$ cat src/rtl/conv_feature_map_streamer_if.sv
// Pixel-stream bus between the feature-map streamer, its plane RAMs and the
// downstream 3-channel conv. The master side is the streamer itself.
interface conv_feature_map_streamer_if #(
   parameter int Datawidth  = 16,
   parameter int Addr_Width = 8
);
   logic                  start;
   logic                  stall;
   logic                  rd_en;
   logic [Addr_Width-1:0] rd_addr;
   logic [Datawidth-1:0]  rd_data_0;
   logic [Datawidth-1:0]  rd_data_1;
   logic [Datawidth-1:0]  rd_data_2;
   logic [Datawidth-1:0]  Out_0;
   logic [Datawidth-1:0]  Out_1;
   logic [Datawidth-1:0]  Out_2;
   logic                  valid_out;
   logic                  busy;
   logic                  done;

   modport master (
      input  start, stall, rd_data_0, rd_data_1, rd_data_2,
      output rd_en, rd_addr, Out_0, Out_1, Out_2, valid_out, busy, done
   );

   modport slave (
      output start, stall, rd_data_0, rd_data_1, rd_data_2,
      input  rd_en, rd_addr, Out_0, Out_1, Out_2, valid_out, busy, done
   );
endinterface

$ cat src/rtl/conv_feature_map_streamer.sv
// Reads a 3-channel feature map from three synchronous plane RAMs and streams
// it in raster order, optionally framed by Pad rows/columns of zeros.
module conv_feature_map_streamer #(
   parameter int IMG_Width  = 7,
   parameter int IMG_Height = 7,
   parameter int Datawidth  = 16,
   parameter int Pad        = 0,
   parameter int Addr_Width = 8
) (
   input logic                         clk,
   input logic                         rst,
   conv_feature_map_streamer_if.master bus
);

   localparam int FRAME_W   = IMG_Width + 2 * Pad;
   localparam int FRAME_H   = IMG_Height + 2 * Pad;
   localparam int FRAME_MAX = (FRAME_W > FRAME_H) ? FRAME_W : FRAME_H;
   // One spare bit of headroom so that (count - Pad) on a leading border
   // wraps to a value that is always larger than the map size.
   localparam int CNT_W     = $clog2(FRAME_MAX + 1) + 1;

   typedef enum logic [1:0] {IDLE, STREAM, DRAIN} state_t;

   state_t                state, state_nx;
   logic [CNT_W-1:0]      prow, pcol;
   logic [CNT_W-1:0]      row_off, col_off;
   logic                  interior, last_pos, last_col, issue;
   logic [Addr_Width-1:0] addr_q;
   logic                  s1_valid, s1_pad, s1_last;
   logic                  out_last;

   // Offsets into the unpadded map; border positions wrap to large values,
   // so a single unsigned compare per axis classifies the position.
   assign row_off  = prow - CNT_W'(Pad);
   assign col_off  = pcol - CNT_W'(Pad);
   assign interior = (row_off < CNT_W'(IMG_Height)) && (col_off < CNT_W'(IMG_Width));
   assign last_col = (pcol == CNT_W'(FRAME_W - 1));
   assign last_pos = last_col && (prow == CNT_W'(FRAME_H - 1));

   // Next-state logic and the issue strobe for the current position.
   always_comb begin
      // NOTE: every signal written here gets a default first, otherwise paths
      // that skip an assignment would infer a latch.
      state_nx = state;
      issue    = 1'b0;
      case (state)
         IDLE:    if (bus.start) state_nx = STREAM;
         STREAM: begin
            issue = ~bus.stall;
            if (issue && last_pos) state_nx = DRAIN;
         end
         DRAIN:   if (bus.done) state_nx = IDLE;
         default: state_nx = IDLE;
      endcase
   end

   // RAM read port: only interior positions read, the address otherwise holds.
   always_comb begin
      bus.rd_en   = issue && interior;
      bus.rd_addr = addr_q;
      if (bus.rd_en)
         bus.rd_addr = Addr_Width'(row_off) * Addr_Width'(IMG_Width) + Addr_Width'(col_off);
   end

   assign bus.busy = (state != IDLE);
   assign bus.done = bus.valid_out && out_last;

   // State register.
   always_ff @(posedge clk) begin
      // NOTE: sequential state uses non-blocking assignments so every register
      // samples the pre-edge values regardless of statement order.
      if (rst) state <= IDLE;
      else     state <= state_nx;
   end

   // Raster position counters over the padded frame, plus the held address.
   always_ff @(posedge clk) begin
      if (rst) begin
         prow   <= '0;
         pcol   <= '0;
         addr_q <= '0;
      end else begin
         if (bus.rd_en) addr_q <= bus.rd_addr;
         if (issue) begin
            if (last_col) begin
               pcol <= '0;
               prow <= last_pos ? '0 : prow + 1'b1;
            end else begin
               pcol <= pcol + 1'b1;
            end
         end
      end
   end

   // Stage 1: tag travelling alongside the RAM read issued last cycle.
   always_ff @(posedge clk) begin
      if (rst) begin
         s1_valid <= 1'b0;
         s1_pad   <= 1'b0;
         s1_last  <= 1'b0;
      end else begin
         s1_valid <= issue;
         s1_pad   <= ~interior;
         s1_last  <= issue && last_pos;
      end
   end

   // Stage 2: capture RAM data (or zero for border) into the output registers.
   always_ff @(posedge clk) begin
      if (rst) begin
         bus.Out_0     <= '0;
         bus.Out_1     <= '0;
         bus.Out_2     <= '0;
         bus.valid_out <= 1'b0;
         out_last      <= 1'b0;
      end else begin
         bus.valid_out <= s1_valid;
         out_last      <= s1_last;
         if (s1_valid) begin
            bus.Out_0 <= s1_pad ? Datawidth'(0) : bus.rd_data_0;
            bus.Out_1 <= s1_pad ? Datawidth'(0) : bus.rd_data_1;
            bus.Out_2 <= s1_pad ? Datawidth'(0) : bus.rd_data_2;
         end
      end
   end

endmodule
$ cat src/flat_wrapper.sv
// flat-port wrapper written by rule: the top's interface ports become plain ports
module conv_feature_map_streamer_flat 
#(
   parameter int IMG_Width  = 7,
   parameter int IMG_Height = 7,
   parameter int Datawidth  = 16,
   parameter int Pad        = 0,
   parameter int Addr_Width = 8
)
  (clk, rst, bus_start, bus_stall, bus_rd_data_0, bus_rd_data_1, bus_rd_data_2, bus_rd_en, bus_rd_addr, bus_Out_0, bus_Out_1, bus_Out_2, bus_valid_out, bus_busy, bus_done);
  conv_feature_map_streamer_if #(.Datawidth(Datawidth), .Addr_Width(Addr_Width)) bus_i ();
  input logic clk;
  input logic rst;
  input wire logic [$bits(bus_i.start)-1:0] bus_start;
  input wire logic [$bits(bus_i.stall)-1:0] bus_stall;
  input wire logic [$bits(bus_i.rd_data_0)-1:0] bus_rd_data_0;
  input wire logic [$bits(bus_i.rd_data_1)-1:0] bus_rd_data_1;
  input wire logic [$bits(bus_i.rd_data_2)-1:0] bus_rd_data_2;
  output wire logic [$bits(bus_i.rd_en)-1:0] bus_rd_en;
  output wire logic [$bits(bus_i.rd_addr)-1:0] bus_rd_addr;
  output wire logic [$bits(bus_i.Out_0)-1:0] bus_Out_0;
  output wire logic [$bits(bus_i.Out_1)-1:0] bus_Out_1;
  output wire logic [$bits(bus_i.Out_2)-1:0] bus_Out_2;
  output wire logic [$bits(bus_i.valid_out)-1:0] bus_valid_out;
  output wire logic [$bits(bus_i.busy)-1:0] bus_busy;
  output wire logic [$bits(bus_i.done)-1:0] bus_done;
  assign bus_i.start = bus_start;
  assign bus_i.stall = bus_stall;
  assign bus_i.rd_data_0 = bus_rd_data_0;
  assign bus_i.rd_data_1 = bus_rd_data_1;
  assign bus_i.rd_data_2 = bus_rd_data_2;
  assign bus_rd_en = bus_i.rd_en;
  assign bus_rd_addr = bus_i.rd_addr;
  assign bus_Out_0 = bus_i.Out_0;
  assign bus_Out_1 = bus_i.Out_1;
  assign bus_Out_2 = bus_i.Out_2;
  assign bus_valid_out = bus_i.valid_out;
  assign bus_busy = bus_i.busy;
  assign bus_done = bus_i.done;
  conv_feature_map_streamer #(.IMG_Width(IMG_Width), .IMG_Height(IMG_Height), .Datawidth(Datawidth), .Pad(Pad), .Addr_Width(Addr_Width)) u_core (.clk(clk), .rst(rst), .bus(bus_i));
endmodule
$ cat config.mk
export PLATFORM = asap7
export DESIGN_NAME = conv_feature_map_streamer_flat
export DESIGN_NICKNAME = d
export VERILOG_FILES = /design/src/rtl/conv_feature_map_streamer_if.sv /design/src/rtl/conv_feature_map_streamer.sv /design/src/flat_wrapper.sv
export SDC_FILE = /design/constraint.sdc
export NUM_CORES = 1
export LEC_CHECK = 0
export ABC_AREA = 1
export BUFFER_PORTS_ARGS = -buffer_cell BUFx2_ASAP7_75t_R
export CAP_MARGIN = 25
export CORE_MARGIN = 2.5
export CORE_UTILIZATION = 45
export CORNER = BC
export CTS_CLUSTER_DIAMETER = 15
export CTS_CLUSTER_SIZE = 25
export DETAILED_ROUTE_END_ITERATION = 10
export PLACE_DENSITY = 0.72
export REMOVE_ABC_BUFFERS = 1
export SKIP_LAST_GASP = 1
export SLEW_MARGIN = 30
export SYNTH_ARGS = -nofsm -noshare
export SYNTH_HDL_FRONTEND = slang
export SYNTH_SLANG_ARGS = --single-unit
$ cat constraint.sdc
# times in ps, capacitances in fF
create_clock -name clk -period 382 [get_ports clk]
set_input_delay 0 -clock clk [delete_from_list [all_inputs] [get_ports clk]]
set_output_delay 0 -clock clk [all_outputs]
set_load 2 [all_outputs]
Yosys cells after proc, flatten, opt, wreduce, memory -nomap -nowiden
Index checks and enable logic that the tools add are counted.

Bits of input ports: 52. Output and inout port bits: 60. Flip-flop bits (word level): 71.

Muxes and demuxes: 11. Multipliers: 1. $lt $le $gt $ge: 2. Reduce and logical (&&, ||, !) cells: 10. Add/subtract/negate cells: 3. Eq/ne operators: 7. Bitwise logic cells: 2.

Operator list (number): 16-bit 2-to-1 mux (3); 4-bit by 1-bit adder with 4-bit output (second input constant) (2); 7-bit by 4-bit adder with 8-bit output (1); 4-bit by 3-bit equality test with 1-bit output (second input constant) (2); 4-bit by 3-bit less-than comparator with 1-bit output (second input constant) (2); 4-bit 2-to-1 mux (2); 8-bit 2-to-1 mux (1); 4-bit by 3-bit multiplier with 7-bit output (second input constant) (1); 1-bit logical AND (6); 2-bit 2-to-1 mux (3); 2-bit one-hot mux with 3 select lines (1); 2-bit inequality test (second input constant) (2); 3-bit AND reduction (1); 2-bit by 1-bit equality test with 1-bit output (second input constant) (1); 2-bit equality test (second input constant) (1); 2-bit logical NOT (1); 2-bit by 1-bit inequality test with 1-bit output (second input constant) (1); 1-bit inverter (2); 2-bit AND reduction (1); 2-bit nonzero test (1); 1-bit 2-to-1 mux (1).

Logic depth before layout (Yosys ltp)
Gate-level depths: netlist (run 1).

Depth after elaboration: 5. Gate-level depth with buffers: 11. Depth with buffers taken out: 11.

Least setup slack after synthesis (run 1)
No wires, ideal clock.

Kind: reg2reg. From: register u_core.prow[1]. To: register u_core.addr_q[4]. Slack: 91.1 ps. Data required time: 367.9 ps. Cell stages (with the launch flop): 9. Arrival time: 276.9 ps. Path buffers: 0. Cell sequence: DFFHQNx1 FAx1 XOR2x2 XOR2x2 FAx1 FAx1 XOR2x2 OR2x2 AOI21x1.

Longest elaborated chain between the ends: 4. Elaborated cells on any way between the ends: 6. Those cells by class: add/sub (1); mul (1); order compare (1); mux (1); reduce/logical (2).

Ends and longest elaborated chain: from (decl) (RTL line conv_feature_map_streamer.sv:25) `logic [CNT_W-1:0] prow, pcol;`; from (signal assigned) (RTL line conv_feature_map_streamer.sv:87) `prow <= last_pos ? '0 : prow + 1'b1;`; branches (longest 4 deep; another with 7-bit by 4-bit adder with 8-bit output); to (signal assigned) (RTL line conv_feature_map_streamer.sv:83) `if (bus.rd_en) addr_q <= bus.rd_addr;`; to (decl) (RTL line conv_feature_map_streamer.sv:28) `logic [Addr_Width-1:0] addr_q;`.

Parallel ways; which one is timed is not known. A chain may end at the register's enable or synchronous reset.

Final worst setup path (run 1)
From: register u_core.prow[0]. To: output bus_rd_addr[4].

Longest elaborated chain between the ends: 4. Elaborated cells on any way between the ends: 6. Those cells by class: add/sub (1); mul (1); order compare (1); mux (1); reduce/logical (2).

Ends and longest elaborated chain: branches (longest 3 deep; another with 7-bit by 4-bit adder with 8-bit output); 8-bit 2-to-1 mux (*) (RTL line conv_feature_map_streamer.sv:61) `if (bus.rd_en)`; to (decl) (RTL line flat_wrapper.sv:20) `output wire logic [$bits(bus_i.rd_addr)-1:0] bus_rd_addr;`.

Every way passes the cells marked *.

==> results.cfg, run 1 <==
[run_status]
status = complete, no violations

[cts]
ctsResizeCount = 0
cts.path.max_buffers = 2
cts.sinks = 71
htree_levels = 3
cts_buffers = 9
path_clk_slew_ps = 26
clock_latency_ps = 46
root_buffer = BUFx2
cts_tree = done

[sta]
fin_hold_ws_ps = 2.31
slew_headroom_pct = 40.9
fmax_mhz = 2810
worst_pin_slew_ps = 189
rsz0062_at_grt = no
finalCriticalPeriod_ps = 355
finalSetupViolCount = 0
fin_skew_ps = 4.18
slew_violations = 0
finalCritPeriodShare_pct = 93.0
hold_viol_final = 0
fin_setup_tns_ps = 0

[power]
p_int_mw = 0.435
max-vdd-ir-drop_mv = 4.11
p_leak_nw = 43.3
pwr-share-seq_pct = 50.8
powerDensity_nw_per_um2 = 8390
power.switching_mw = 0.146
switching_share_pct = 25.1
clock_power_share_pct = 31.8
p_comb_share_pct = 17.4

[cells_and_area]
post-route-util_pct = 67.5
syn_to_final_growth_pct = 43.9
nets = 681
final_area_um2 = 69.2
n_antenna_cell = 0
drive_gt1_share_pct = 58.2

[detailed_routing]
drt-total-wl_um = 1330
drtIter0Drc = 78
route.vias.total = 4151
dr.pass1.iters = 4
drc = 0
vias_per_cell = 5.90
postRouteAntennaNets = 0
wl_per_cell_um = 1.89

[critical_path]
r2r_slack_ps = 78
critical_path_class = reg2out
arrival_ps = 355
cp-end-kind = output port
cp_max_fo = 8
startpoint_type = flip-flop
worstPathRequired_ps = 382

[floorplan]
die_x_um = 15.3
num_io_pins = 112
dieArea_um2 = 235
rows = 37
initial_utilization_pct = 46.9
core_area_um2 = 102
die_h_um = 15.3

[synthesis]
synth_top_area_cell = DFFHQNx1
synth_compound_area_share_pct = 22.3
ys_top_cells_by_count = INVx1, DFFHQNx1, AND2x2
synthSimpleGateAreaFrac_pct = 19.7
synth.top_cell.area_share_pct = 43.1
avgSynthCellArea_um2 = 0.130
yosys_warnings = 1
synth.ff_latch_count = 71
synth_area_um2 = 48.1
synth_cells = 371
synth_most_common_cell = INVx1
ys.flop_type = DFFHQNx1
synth_comb_area_leader = compound AO/OA/AOI/OAI gates
synth_xor_area_share_pct = 1.67
async_reset_ff_share_pct = 0
synthAdderAreaFrac_pct = 2.12
ys_seq_area_share_pct = 43.1
synth_cell_type_count = 27
synthTopCellsByArea = DFFHQNx1, AO22x1, AND2x2, INVx1, AOI21x1

[global_routing]
grt_pass1_vias = 3872
track_usage_pct = 6.37
grt_pass1_wl_um = 1920
grt_start_max_net_pins = 50
overflow = 0

[worst_hold_path]
hold_class = in2reg

[place]
placed_cell_area_um2 = 56.7
hpwl_um = 856
io_buffer_count = 111
gp_congestion = 0.531

[run]
max-cap-violations = 0
-- power by group through the flow --
| stage | Sequential, mW | Combinational (mW) | Clock, mW |
|---|---|---|---|
| after floorplan | 0.307 | 0.0396 | 0 |
| after global placement | 0.306 | 0.0672 | 0 |
| after detailed placement | 0.306 | 0.0676 | 0 |
| after CTS | 0.295 | 0.0930 | 0.187 |
| after global routing | 0.295 | 0.106 | 0.195 |
| final | 0.295 | 0.101 | 0.184 |
-- layout by cell type, fill, tap and decap left out, types with 2 or more instances in the layout --
cell type  count
AND2x2        57
AND3x1         8
AO21x1         6
AO22x1        48
AOI211x1       3
AOI21x1       12
BUFx12         2
BUFx2        270
BUFx3          5
DFFHQNx1      71
FAx1           5
INVx1         76
INVx2          3
NAND2x1        8
NOR2x1        13
NOR2x2         4
OA211x2        4
OA21x2         8
OAI21x1        6
OR2x2          5
OR4x1          4
XOR2x2         4
-- layer usage --
metal	global-route usage (%)	share of wire [%]	wire length (um)	up-vias
M6	0	0	0	0
M4	2.67	10	133	65
M2	13.7	37	493	2171
M1	-	-	-	1674
M5	2.90	6.1	81	0
M7	0	0	0	-
M3	11.9	47	618	241
-- what timing repair did --
| action | in CTS | in global routing |
|---|---|---|
| hold endpoints to repair | 64 | 15 |
| hold buffers | 114 | 33 |
| setup buffers | 0 | 2 |
| setup endpoints to repair | 0 | 2 |
-- state kept, by name (all words and copies together), names as in the netlist --
name	cells
u_core.s1_last	1
u_core.addr_q	8
u_core.s1_pad	1
u_core.s1_valid	1
u_core.pcol	4
u_core.bus.Out_1	16
u_core.state	2
u_core.out_last	1
u_core.prow	4
u_core.bus.Out_2	16
u_core.bus.Out_0	16
u_core.bus.valid_out	1
-- worst paths after layout --
check	startpoint	to	depth (start not counted)
max	u_core.prow[0]$_SDFFE_PP0P_	bus_rd_addr[4]	10
min	bus_rd_data_2[12]	u_core.bus.Out_2[12]$_SDFFE_PP0P_	5
max reg2reg	u_core.prow[0]$_SDFFE_PP0P_	u_core.addr_q[5]$_SDFFE_PP0P_	11
min reg2reg	u_core.s1_last$_SDFF_PP0_	u_core.out_last$_SDFF_PP0_	1
-- critical path: stages, from the launching register on --
cell,delay [ps]
DFFHQNx1,69
FAx1,45
BUFx3,20
XOR2x2,27
XOR2x2,27
FAx1,24
FAx1,26
XOR2x2,30
OR2x2,16
NAND2x1,6
BUFx2,15
-- metrics by stage --
step / setup WS (ps) / power (mW) / instances
global placement: 61.6 / 0.373 / 538
global route: 13.4 / 0.596 / 703
CTS: 3.61 / 0.574 / 668
finish: 26.7 / 0.580 / 703
detailed placement: 58.3 / 0.374 / 538
floorplan: 60.6 / 0.347 / 350
-- final cells by class --
class,count,area (um2)
well taps,74,2.16
repair buffers,263,19.2
clock inverters,1,0.102
flip-flops and latches,71,20.7
fillers,508,33.3
clock buffers,15,1.46
inverters,79,3.50
multi-input cells,200,22.0
-- cell families after synthesis --
| kind of cell | after synthesis |
|---|---|
| AOI/OAI and AO/OA | 87 |
| xor gates and xnor gates | 5 |
| adders and majority gates | 5 |
| buffers and inverters | 100 |
| DFF | 71 |
| and+or+nand+nor | 103 |
Note: power is estimated with default switching activity, not from simulation.
==> run 2: changes to the inputs <==
PLACE_DENSITY = not set   (was 0.72)
PLACE_DENSITY_LB_ADDON = 0.12   (was not set)
==> run 2 against run 1 <==
Against the previous run:
- wire length is 3.8% lower
- global-route usage is 0.15 points lower
- register-to-register slack worse by 8 ps
- maximum frequency is 0.25% higher
- sequential share of layout area is 0.29 points lower
- combinational power hardly changed
- worst setup slack better by 0.90 ps
- non-clock buffer count is 5 higher
- critical path depth stayed put
- clock skew is 0.45 ps lower
- sequential power hardly changed
==> results.cfg, run 2 (synthesized netlist as in run 1, its figures left out) <==
[detailed_routing]
top_layer = M5
vias_per_cell = 5.80
route.m4.wl_um = 118
dr.pass1.iters = 4
drt-m2-wl_um = 454
m3_length_um = 604
drc = 0
route.vias.total = 4105
postRouteAntennaNets = 0
drtIter0Drc = 62
wl_per_cell_um = 1.80
drt-total-wl_um = 1280

[cts]
clock_latency_ps = 46
cts_buffers = 9
htree_levels = 3
cts.path.max_buffers = 2
ctsResizeCount = 0
cts.sinks = 71
cts_tree = done
path_clk_slew_ps = 27
root_buffer = BUFx2

[floorplan]
rows = 37
core_area_um2 = 102
die_x_um = 15.3
num_io_pins = 112
dieArea_um2 = 235
die_h_um = 15.3
initial_utilization_pct = 46.9

[cells_and_area]
n_antenna_cell = 0
layout_commonest_cell = BUFx2
drive_gt1_share_pct = 58.5
top_regs = u_core.bus.Out_0: 16 flops, u_core.bus.Out_1: 16 flops, u_core.bus.Out_2: 16 flops
nets = 686
final_cell_mix = BUFx2, INVx1, DFFHQNx1
syn_to_final_growth_pct = 45.3
post-route-util_pct = 68.2

[sta]
finalCritPeriodShare_pct = 92.8
finalCriticalPeriod_ps = 354
fin_skew_ps = 3.73
rsz0062_at_grt = no
slew_violations = 0
fmax_mhz = 2820
fin_setup_tns_ps = 0
finalSetupViolCount = 0
hold_viol_final = 0
worst_slack_ps = 27.6
slew_headroom_pct = 38.7
worst_pin_slew_ps = 196

[global_routing]
grt_pass1_vias = 3839
grt_start_max_net_pins = 50
track_usage_pct = 6.22
grt_pass1_wl_um = 1870
overflow = 0

[power]
p_leak_nw = 44.0
power_mw = 0.613
powerDensity_nw_per_um2 = 8780
max-vdd-ir-drop_mv = 4.06

[run]
max-cap-violations = 0

[critical_path]
critical_path_class = reg2out
crit_family = adder cells
worstPathRequired_ps = 382
slowest_stage = DFFHQNx1
cpPeakStageDelay_ps = 70
critical_path_buf_inv_count = 2
startpoint_type = flip-flop
cp_cell_sequence = FAx1 -> BUFx3 -> XOR2x2 -> XOR2x2 -> FAx1 -> FAx1 -> XOR2x2 -> OR2x2 -> NAND2x1 -> BUFx2
cp-end-kind = output port
arrival_ps = 354
cp_max_fo = 8

[place]
io_buffer_count = 111
pre_cts_ws_ps = 58.7
hpwl_um = 827
gp_congestion = 0.521

[worst_hold_path]
hold_class = in2reg

[run_status]
status = complete, no violations
[run 2: cell types whose count changed in the layout (fill, tap and decap cells not counted)]
| cell | delta |
|---|---|
| BUFx12 | +2 |
| INVx6 | +1 |
| BUFx3 | -1 |
| INVx3 | +1 |
| INVx5 | -1 |
| BUFx2 | +3 |
[run 2: what timing repair did]
action	4_1_cts	5_1_grt
hold buffers	112	41
endpoints found under the hold margin	65	14
endpoints found under the setup margin	0	2
setup buffers	0	1
[run 2: final timing paths]
| path | startpoint | end | slack (ps) | cells after the start |
|---|---|---|---|---|
| worst max-delay path | u_core.prow[0]$_SDFFE_PP0P_ | bus_rd_addr[4] | 28 | 10 |
| worst min-delay path | bus_rd_data_2[0] | u_core.bus.Out_2[0]$_SDFFE_PP0P_ | 3 | 5 |
| worst max register to register | u_core.prow[0]$_SDFFE_PP0P_ | u_core.addr_q[5]$_SDFFE_PP0P_ | 70 | 12 |
| worst min register to register | u_core.s1_last$_SDFF_PP0_ | u_core.out_last$_SDFF_PP0_ | 33 | 1 |
[run 2: cell type report]
cell class	count	area (um2)
clock buffers	14	1.71
fillers	546	32.6
repair buffers	268	19.6
multi-input cells	200	22.0
inverters	79	3.50
clock inverters	2	0.190
well taps	74	2.16
flip-flops and latches	71	20.7
[run 2: worst min-delay path: stages]
cell,delay (ps)
BUFx2,11
BUFx2,12
BUFx2,12
AO22x1,13
AND2x2,14
[run 2: layer usage]
metal	up-vias	GRT usage, %
M6	0	0
M4	76	1.70
M2	2116	12.7
M1	1684	-
M3	229	12.4
M7	-	0
M5	0	3.51
[run 2: metrics by stage]
stage	cells	area (um2)	hold slack, ps
floorplan	350	46.2	-5.27
global placement	538	56.7	22.7
detailed placement	538	56.7	22.6
CTS	666	66.8	-24.8
global route	708	69.9	1.70
finish	708	69.9	3.01
[run 2: power by group]
part	total, mW	internal (mW)	leakage (nW)	switching (mW)
Clock	0.217	0.112	1.54	0.104
Sequential	0.295	0.291	11.7	0.00384
Combinational	0.102	0.0599	30.8	0.0421
Total	0.613	0.463	44.0	0.150
==> run 3: changes to the inputs <==
CAP_MARGIN = not set   (was 25)
CELL_PAD_IN_SITES_DETAIL_PLACEMENT = 0   (was not set)
CELL_PAD_IN_SITES_GLOBAL_PLACEMENT = 1   (was not set)
CORE_UTILIZATION = 40   (was 45)
==> run 3 against run 2 <==
Against the previous run:
- via count shrank 8.8%
- die area grew 8.3%
- flip-flop and latch count is the same
- global-route usage shrank 0.64 points
- count of clock-buffer cells in the layout shrank 3
- critical path depth shrank 1
- critical path type unchanged
- clock skew shrank 1.5 ps
==> results.cfg, run 3 (synthesized netlist as in run 1, its figures left out) <==
[global_routing]
grt_pass1_vias = 3621
grt_pass1_wl_um = 1860
overflow = 0
grt_start_max_net_pins = 51
track_usage_pct = 5.58

[critical_path]
worstPathRequired_ps = 382
cpPeakStageDelay_ps = 67
cp_cell_sequence = FAx1 -> XOR2x2 -> XOR2x2 -> FAx1 -> FAx1 -> XOR2x2 -> OR2x2 -> NAND2x1 -> BUFx2
slowest_stage = DFFHQNx1
cp-end-kind = output port
crit_family = adder cells
startpoint_type = flip-flop
critical_path_class = reg2out
arrival_ps = 355
cp_max_fo = 8
critical_path_buf_inv_count = 1

[detailed_routing]
vias_per_cell = 5.60
drt-total-wl_um = 1180
route.m4.wl_um = 100
drt-m2-wl_um = 483
postRouteAntennaNets = 0
dr.pass1.iters = 4
route.vias.total = 3745
drtIter0Drc = 49
wl_per_cell_um = 1.76
drc = 0
m3_length_um = 508

[sta]
finalCritPeriodShare_pct = 93.1
worst_slack_ps = 26.5
rsz0062_at_grt = no
fin_setup_tns_ps = 0
finalCriticalPeriod_ps = 355
fmax_mhz = 2810
finalSetupViolCount = 0
slew_violations = 0
worst_pin_slew_ps = 185
slew_headroom_pct = 42.3
fin_skew_ps = 2.26
hold_viol_final = 0

[cts]
cts_buffers = 9
path_clk_slew_ps = 16
cts_tree = done
cts.path.max_buffers = 2
htree_levels = 3
ctsResizeCount = 0
root_buffer = BUFx4
clock_latency_ps = 46
cts.sinks = 71

[power]
power_mw = 0.563
max-vdd-ir-drop_mv = 3.71
p_leak_nw = 41.0
powerDensity_nw_per_um2 = 8450

[cells_and_area]
n_antenna_cell = 0
top_regs = u_core.bus.Out_0: 16 flops, u_core.bus.Out_1: 16 flops, u_core.bus.Out_2: 16 flops
nets = 647
final_cell_mix = BUFx2, INVx1, DFFHQNx1
fin_cells = 669
drive_gt1_share_pct = 55.5
layout_commonest_cell = BUFx2
syn_to_final_growth_pct = 38.5
final_area_um2 = 66.6

[place]
placed_cell_area_um2 = 56.8
placedCellCount = 542
io_buffer_count = 111
hpwl_um = 838
gp_congestion = 0.512
pre_cts_ws_ps = 58.7

[floorplan]
die_x_um = 16.0
rows = 39
die_h_um = 16.0
initial_utilization_pct = 41.9
num_io_pins = 112
core_area_um2 = 115
dieArea_um2 = 255

[run_status]
status = complete, no violations

[worst_hold_path]
hold_class = in2reg

[run]
max-cap-violations = 0
## run 3: cell count changes in the layout (fill, tap and decap cells not counted), sizes merged
cell  before  now
BUF      282  240
INV       81   80
## run 3: where the power goes
group | switching (mW) | internal [mW] | total (mW)
Combinational | 0.0389 | 0.0535 | 0.0924
Sequential | 0.00368 | 0.292 | 0.296
Clock | 0.0928 | 0.0815 | 0.174
## run 3: worst paths after layout
| check | cells after the start | slack, ps | startpoint | endpoint |
|---|---|---|---|---|
| max | 9 | 27 | u_core.prow[0]$_SDFFE_PP0P_ | bus_rd_addr[4] |
| min | 5 | 2 | bus_start | u_core.state[0]$_SDFFE_PP0P_ |
| max reg2reg | 9 | 68 | u_core.prow[0]$_SDFFE_PP0P_ | u_core.addr_q[4]$_SDFFE_PP0P_ |
| min reg2reg | 1 | 32 | u_core.s1_last$_SDFF_PP0_ | u_core.out_last$_SDFF_PP0_ |
## run 3: per-stage QoR
stage          hold WS, ps  util, %
6_report              2.12     58.0
2_1_floorplan        -5.27        -
4_1_cts              0.137     57.6
5_1_grt             0.0328     58.0
3_5_place_dp          23.0     49.5
3_3_place_gp          22.7     49.5
## run 3: metal layers
metal,global-route usage (%),vias to the layer above
M1,-,1602
M2,11.9,1909
M3,9.92,165
M4,2.72,67
M5,2.96,2
M6,0,0
M7,0,-
## run 3: area by class of cell
class | count | area (um2)
clock inverters | 1 | 0.0729
inverters | 79 | 3.50
clock buffers | 11 | 1.27
fillers | 660 | 48.3
well taps | 78 | 2.27
repair buffers | 229 | 16.8
multi-input cells | 200 | 22.0
flip-flops and latches | 71 | 20.7
## run 3: timing repair
action / 4_1_cts / 5_1_grt
endpoints found under the setup margin: 0 / 2
hold buffers: 110 / 4
hold endpoints to repair: 63 / 4
setup buffers: 0 / 1
## run 3: worst register-to-register path: stages, from the launching register on
cell      delay [ps]
DFFHQNx1          67
FAx1              62
XOR2x2            35
XOR2x2            27
FAx1              24
FAx1              26
XOR2x2            24
OR2x2             19
AOI21x1            9
BUFx2             15
